<file path="src/rtl/barrido_sweep.sv">
// Single-pattern march sweep: writes STUCK_VALUE to every word, then reads each
// word back and classifies mismatches as high-half-only or low-half errors.
module barrido_sweep #(
  parameter int                N_WORDS     = 1 << 20,
  parameter int                DATA_W      = 16,
  parameter int                ADDR_W      = (N_WORDS > 1) ? $clog2(N_WORDS) : 1,
  parameter logic [DATA_W-1:0] STUCK_VALUE = {DATA_W{1'b1}}
) (
  input  logic              clk,
  input  logic              rst,
  input  logic              start,
  input  logic [DATA_W-1:0] mem_dout,
  output logic              mem_write_enable,
  output logic [DATA_W-1:0] mem_din,
  output logic [ADDR_W-1:0] mem_addr,
  output logic              done_write,
  output logic              done_read,
  output logic              read_phase,
  output logic              all_done,
  output logic [ADDR_W-1:0] addr_out,
  output logic [1:0]        error_type
);

  localparam logic [ADDR_W-1:0] LAST = ADDR_W'(N_WORDS - 1);

  typedef enum logic [1:0] {
    IDLE  = 2'd0,
    WRITE = 2'd1,
    READ  = 2'd2,
    DONE  = 2'd3
  } state_t;

  state_t              state_r;
  logic [ADDR_W-1:0]   cnt_r;
  logic                we_r;
  logic [DATA_W-1:0]   din_r;
  logic [ADDR_W-1:0]   addr_r;
  logic [ADDR_W-1:0]   addr_out_r;
  logic                done_write_r;
  logic                done_read_r;
  logic                read_phase_r;
  logic                all_done_r;
  logic [ADDR_W-1:0]   cnt_next_s;

  // A low-half mismatch dominates, so 2'b11 can never be produced.
  function automatic logic [1:0] classify(input logic [DATA_W-1:0] data);
    logic [DATA_W-1:0] diff;
    diff = data ^ STUCK_VALUE;
    if (|diff[DATA_W/2-1:0]) begin
      classify = 2'b10;
    end else if (|diff[DATA_W-1:DATA_W/2]) begin
      classify = 2'b01;
    end else begin
      classify = 2'b00;
    end
  endfunction

  assign cnt_next_s = cnt_r + {{(ADDR_W-1){1'b0}}, 1'b1};

  // Sweep FSM; outputs are computed for the cycle the next state occupies.
  always_ff @(posedge clk or negedge rst) begin
    if (!rst) begin
      state_r      <= IDLE;
      cnt_r        <= '0;
      we_r         <= 1'b0;
      din_r        <= '0;
      addr_r       <= '0;
      addr_out_r   <= '0;
      done_write_r <= 1'b0;
      done_read_r  <= 1'b0;
      read_phase_r <= 1'b0;
      all_done_r   <= 1'b0;
    end else begin
      we_r         <= 1'b0;
      din_r        <= '0;
      addr_r       <= '0;
      addr_out_r   <= '0;
      done_write_r <= 1'b0;
      done_read_r  <= 1'b0;
      read_phase_r <= 1'b0;
      all_done_r   <= 1'b0;
      case (state_r)
        IDLE: begin
          cnt_r <= '0;
          if (start) begin
            state_r <= WRITE;
            we_r    <= 1'b1;
            din_r   <= STUCK_VALUE;
          end else begin
            state_r <= IDLE;
          end
        end
        WRITE: begin
          if (!start) begin
            state_r <= IDLE;
            cnt_r   <= '0;
          end else if (cnt_r == LAST) begin
            state_r      <= READ;
            cnt_r        <= '0;
            read_phase_r <= 1'b1;
            done_write_r <= 1'b1;
          end else begin
            cnt_r  <= cnt_next_s;
            addr_r <= cnt_next_s;
            we_r   <= 1'b1;
            din_r  <= STUCK_VALUE;
          end
        end
        READ: begin
          if (!start) begin
            state_r <= IDLE;
            cnt_r   <= '0;
          end else if (cnt_r == LAST) begin
            state_r      <= DONE;
            cnt_r        <= '0;
            done_write_r <= 1'b1;
            done_read_r  <= 1'b1;
            all_done_r   <= 1'b1;
          end else begin
            cnt_r        <= cnt_next_s;
            addr_r       <= cnt_next_s;
            addr_out_r   <= cnt_next_s;
            read_phase_r <= 1'b1;
            done_write_r <= 1'b1;
          end
        end
        DONE: begin
          cnt_r <= '0;
          if (!start) begin
            state_r <= IDLE;
          end else begin
            state_r      <= DONE;
            done_write_r <= 1'b1;
            done_read_r  <= 1'b1;
            all_done_r   <= 1'b1;
          end
        end
        default: begin
          state_r <= IDLE;
          cnt_r   <= '0;
        end
      endcase
    end
  end

  // Classification follows the RAM read data within the same cycle.
  always_comb begin
    error_type = 2'b00;
    if (read_phase_r) begin
      error_type = classify(mem_dout);
    end else begin
      error_type = 2'b00;
    end
  end

  assign mem_write_enable = we_r;
  assign mem_din          = din_r;
  assign mem_addr         = addr_r;
  assign addr_out         = addr_out_r;
  assign done_write       = done_write_r;
  assign done_read        = done_read_r;
  assign read_phase       = read_phase_r;
  assign all_done         = all_done_r;

endmodule

</file>
<file path="config.mk">
export PLATFORM = ihp-sg13g2
export DESIGN_NAME = barrido_sweep
export DESIGN_NICKNAME = d
export VERILOG_FILES = /design/src/rtl/barrido_sweep.sv
export SDC_FILE = /design/constraint.sdc
export NUM_CORES = 1
export LEC_CHECK = 0
export ABC_AREA = 0
export BUFFER_PORTS_ARGS = -buffer_cell sg13g2_buf_2
export CELL_PAD_IN_SITES_DETAIL_PLACEMENT = 2
export CELL_PAD_IN_SITES_GLOBAL_PLACEMENT = 2
export CORE_MARGIN = 24
export CORE_UTILIZATION = 31
export DETAILED_ROUTE_END_ITERATION = 12
export PLACE_DENSITY = 0.79
export RECOVER_POWER = 100
export SYNTH_ARGS = -nofsm -noshare
export SYNTH_HDL_FRONTEND = slang
export SYNTH_SLANG_ARGS = --single-unit
</file>
<file path="constraint.sdc">
create_clock -name clk -period 1.1 [get_ports clk]
set_input_delay 0.22 -clock clk [delete_from_list [all_inputs] [get_ports clk]]
set_output_delay 0.22 -clock clk [all_outputs]
set_load 0.03 [all_outputs]
</file>
==> flow_summary.yaml <==
placed_design:
  dpl.hpwl_um: 7810
  place_area_um2: 4600
  finalWeightedCongestion: 0.541
  portBuffers: 81
final_layout:
  design_area_um2: 4890
  syn_to_final_growth_pct: 30.3
  drive_gt1_share_pct: 25.4
  mostFrequentLayoutCell: "buf_1"
  antenna_cells: 0
  final_nets: 345
  final_cell_mix: "buf_1, buf_2, nor2_1"
  n_fill_cell: 797
synth:
  ys_warn_count: 1
  synth_area_um2: 3760
  avgSynthCellArea_um2: 18.4
  synthesis.nets: 223
  synthDistinctLibCells: 26
  ys_ff_latch: 46
  synth_cells: 204
  ys_seq_area_share_pct: 60.0
  synthFlopType: "dfrbpq_1"
critical_path:
  critPathSlowestCell: "dfrbpq_2"
  critPathCaptureType: "register"
  crit_type: "reg -> reg"
  cp_cell_sequence: "nand3_1 -> buf_2 -> nor4_2 -> nand3_1 -> a21oi_1"
  startpoint_type: "register"
  cp_slowest_stage_delay_ps: 230
  crit_path_start: "cnt_r[6]$_DFF_PN0_"
  cp.required_ps: 1200
  endpoint: "cnt_r[16]$_DFF_PN0_"
  r2r_start: "cnt_r[6]$_DFF_PN0_"
  r2r_end: "cnt_r[16]$_DFF_PN0_"
  crit_fanout: 6
  arrival_ps: 1270
  r2r_slack_ps: -60
  crit_top_cell: "nand3_1"
  reg2regPathDepth: 5
cts:
  cts_tree: "done"
  clockBufferDepth: 2
  cts_sinks: 46
  holdBufCountCts: 0
  root_buffer: "buf_4"
  cts_buffers: 9
  clk_latency_ps: 240
  h-tree-depth: 3
  clk_pin_slew_ps: 50
floorplan:
  dieArea_um2: 25000
  io-pin-count: 82
  die_w_um: 158
  core_area_um2: 11600
  num_rows: 28
  initial_core_util_pct: 32.3
  fp.dieH_um: 158
  nWellTaps: 0
route:
  wl_per_cell_um: 33.0
  drt-pass1-iter-count: 4
  viasPerCell: 5.65
  first_iter_violations: 76
  final_antenna_net_count: 0
  totalWireLength_um: 10900
  vias: 1870
  drc: 0
sta:
  rsz0062_at_grt: "true"
  fmax_mhz: 859
  tightestPinTransition_ps: 247
  relSlewSlack_pct: 90.2
  min_period_over_period_pct: 106
  setup_slack_ps: -63.6
  drv_fanout: 0
  setup_viol: 3
  clock_skew_ps: 11.5
  finalHoldViolCount: 0
  drv_slew: 0
  setup_tns_ps: -108
  layout_min_cycle_time_ps: 1160
job:
  drv_cap: 0
power_and_ir_drop:
  p_leak_nw: 431
  vdd_drop_max_v: 0.00816
  p_total_w: 0.00317
  powerDensity_nw_per_um2: 648
grt:
  grt_pass1_vias: 1913
  grt_max_degree: 9
  antenna_found_initial: 0
  grt_pass1_wl_um: 14600
  grt_overflow: 0
  grtUsageTotal_pct: 5.47
min_path:
  hold_path_class: "in -> reg"
outcome:
  failed_checks: "negative setup slack"
  status: "finished with violations"
Yosys cell counts (4+ instances only):
master	n	area [um^2]
nand3_1	7	63.5
a21oi_1	8	72.6
inv_1	9	49.0
nand2_1	8	58.1
mux2_1	5	90.7
xor2_1	4	58.1
nand4_1	10	109
nor2_1	40	290
xnor2_1	11	160
dfrbpq_1	46	2250
buf_1	19	138
o21ai_1	8	72.6
and2_1	4	36.3
cells by family after synthesis:
group	Yosys count	synth area share, %
simple gates	89	21.4
flops	46	60.0
buf+inv	31	5.85
compound gates	18	4.54
xor+xnor	15	5.80
mux	5	2.42
worst min path at each step:
stage,depth (start not counted),to,from
global placement,1,mem_din[14]$_DFF_PN0_,state_r[0]$_DFFE_PN0P_
floorplan,1,mem_din[14]$_DFF_PN0_,state_r[0]$_DFFE_PN0P_
finish,3,mem_din[14]$_DFF_PN0_,start
global route,3,mem_din[14]$_DFF_PN0_,start
detailed placement,1,mem_din[14]$_DFF_PN0_,state_r[0]$_DFFE_PN0P_
CTS,3,mem_din[14]$_DFF_PN0_,start
per-layer routing:
| metal | routed length [um] | vias to the layer above | track usage [%] |
|---|---|---|---|
| Metal2 | 6240 | 887 | 14.8 |
| Metal5 | 0 | - | 0 |
| Metal3 | 4560 | 26 | 7.91 |
| Metal4 | 139 | 0 | 0 |
| Metal1 | - | 957 | - |
registers in the layout, indices dropped and copies added (netlist names):
name and count:
state_r 2, read_phase 1, mem_din 1, done_write 1, all_done 1, cnt_r 19, mem_addr 1, addr_out 20
stage by stage:
step | hold WS (ps) | std cells | utilization [%] | setup slack, ps
after floorplan | 292 | 204 | - | 7.51
after global placement | 331 | 295 | 39.5 | 57.5
after detailed placement | 324 | 295 | 39.5 | 24.2
after CTS | 186 | 314 | 41.3 | 5.79
after global routing | 199 | 331 | 42.1 | -124
final | 195 | 331 | 42.1 | -63.6
repair_timing:
item / 4_1_cts / 5_1_grt
pin swaps: 3 / 14
endpoints found under the hold margin: 0 / 0
resized for setup: 1 / 16
gates cloned: 0 / 0
setup buffers: 3 / 17
setup endpoints to repair: 2 / 24
power by group:
part           switching (W)  internal, W
Sequential        0.00000370      0.00226
Clock               0.000404     0.000358
Combinational      0.0000986    0.0000483
critical path: cells and delay by family, from the launching register on:
kind | cells | cell delay (ps)
AOI/OAI and AO/OA | 1 | 130
buffers and inverters | 1 | 110
and+or+nand+nor | 3 | 550
DFF | 1 | 230
layout make-up:
class	count	area (um^2)	share of cell area (%)
clock buffers	14	167	3.41
repair buffers	133	1110	22.6
multi-input cells	127	1290	26.3
flip-flops and latches	46	2270	46.4
clock inverters	2	10.9	0.222
inverters	9	49.0	1.00
Power figures use the tool's default switching activity.
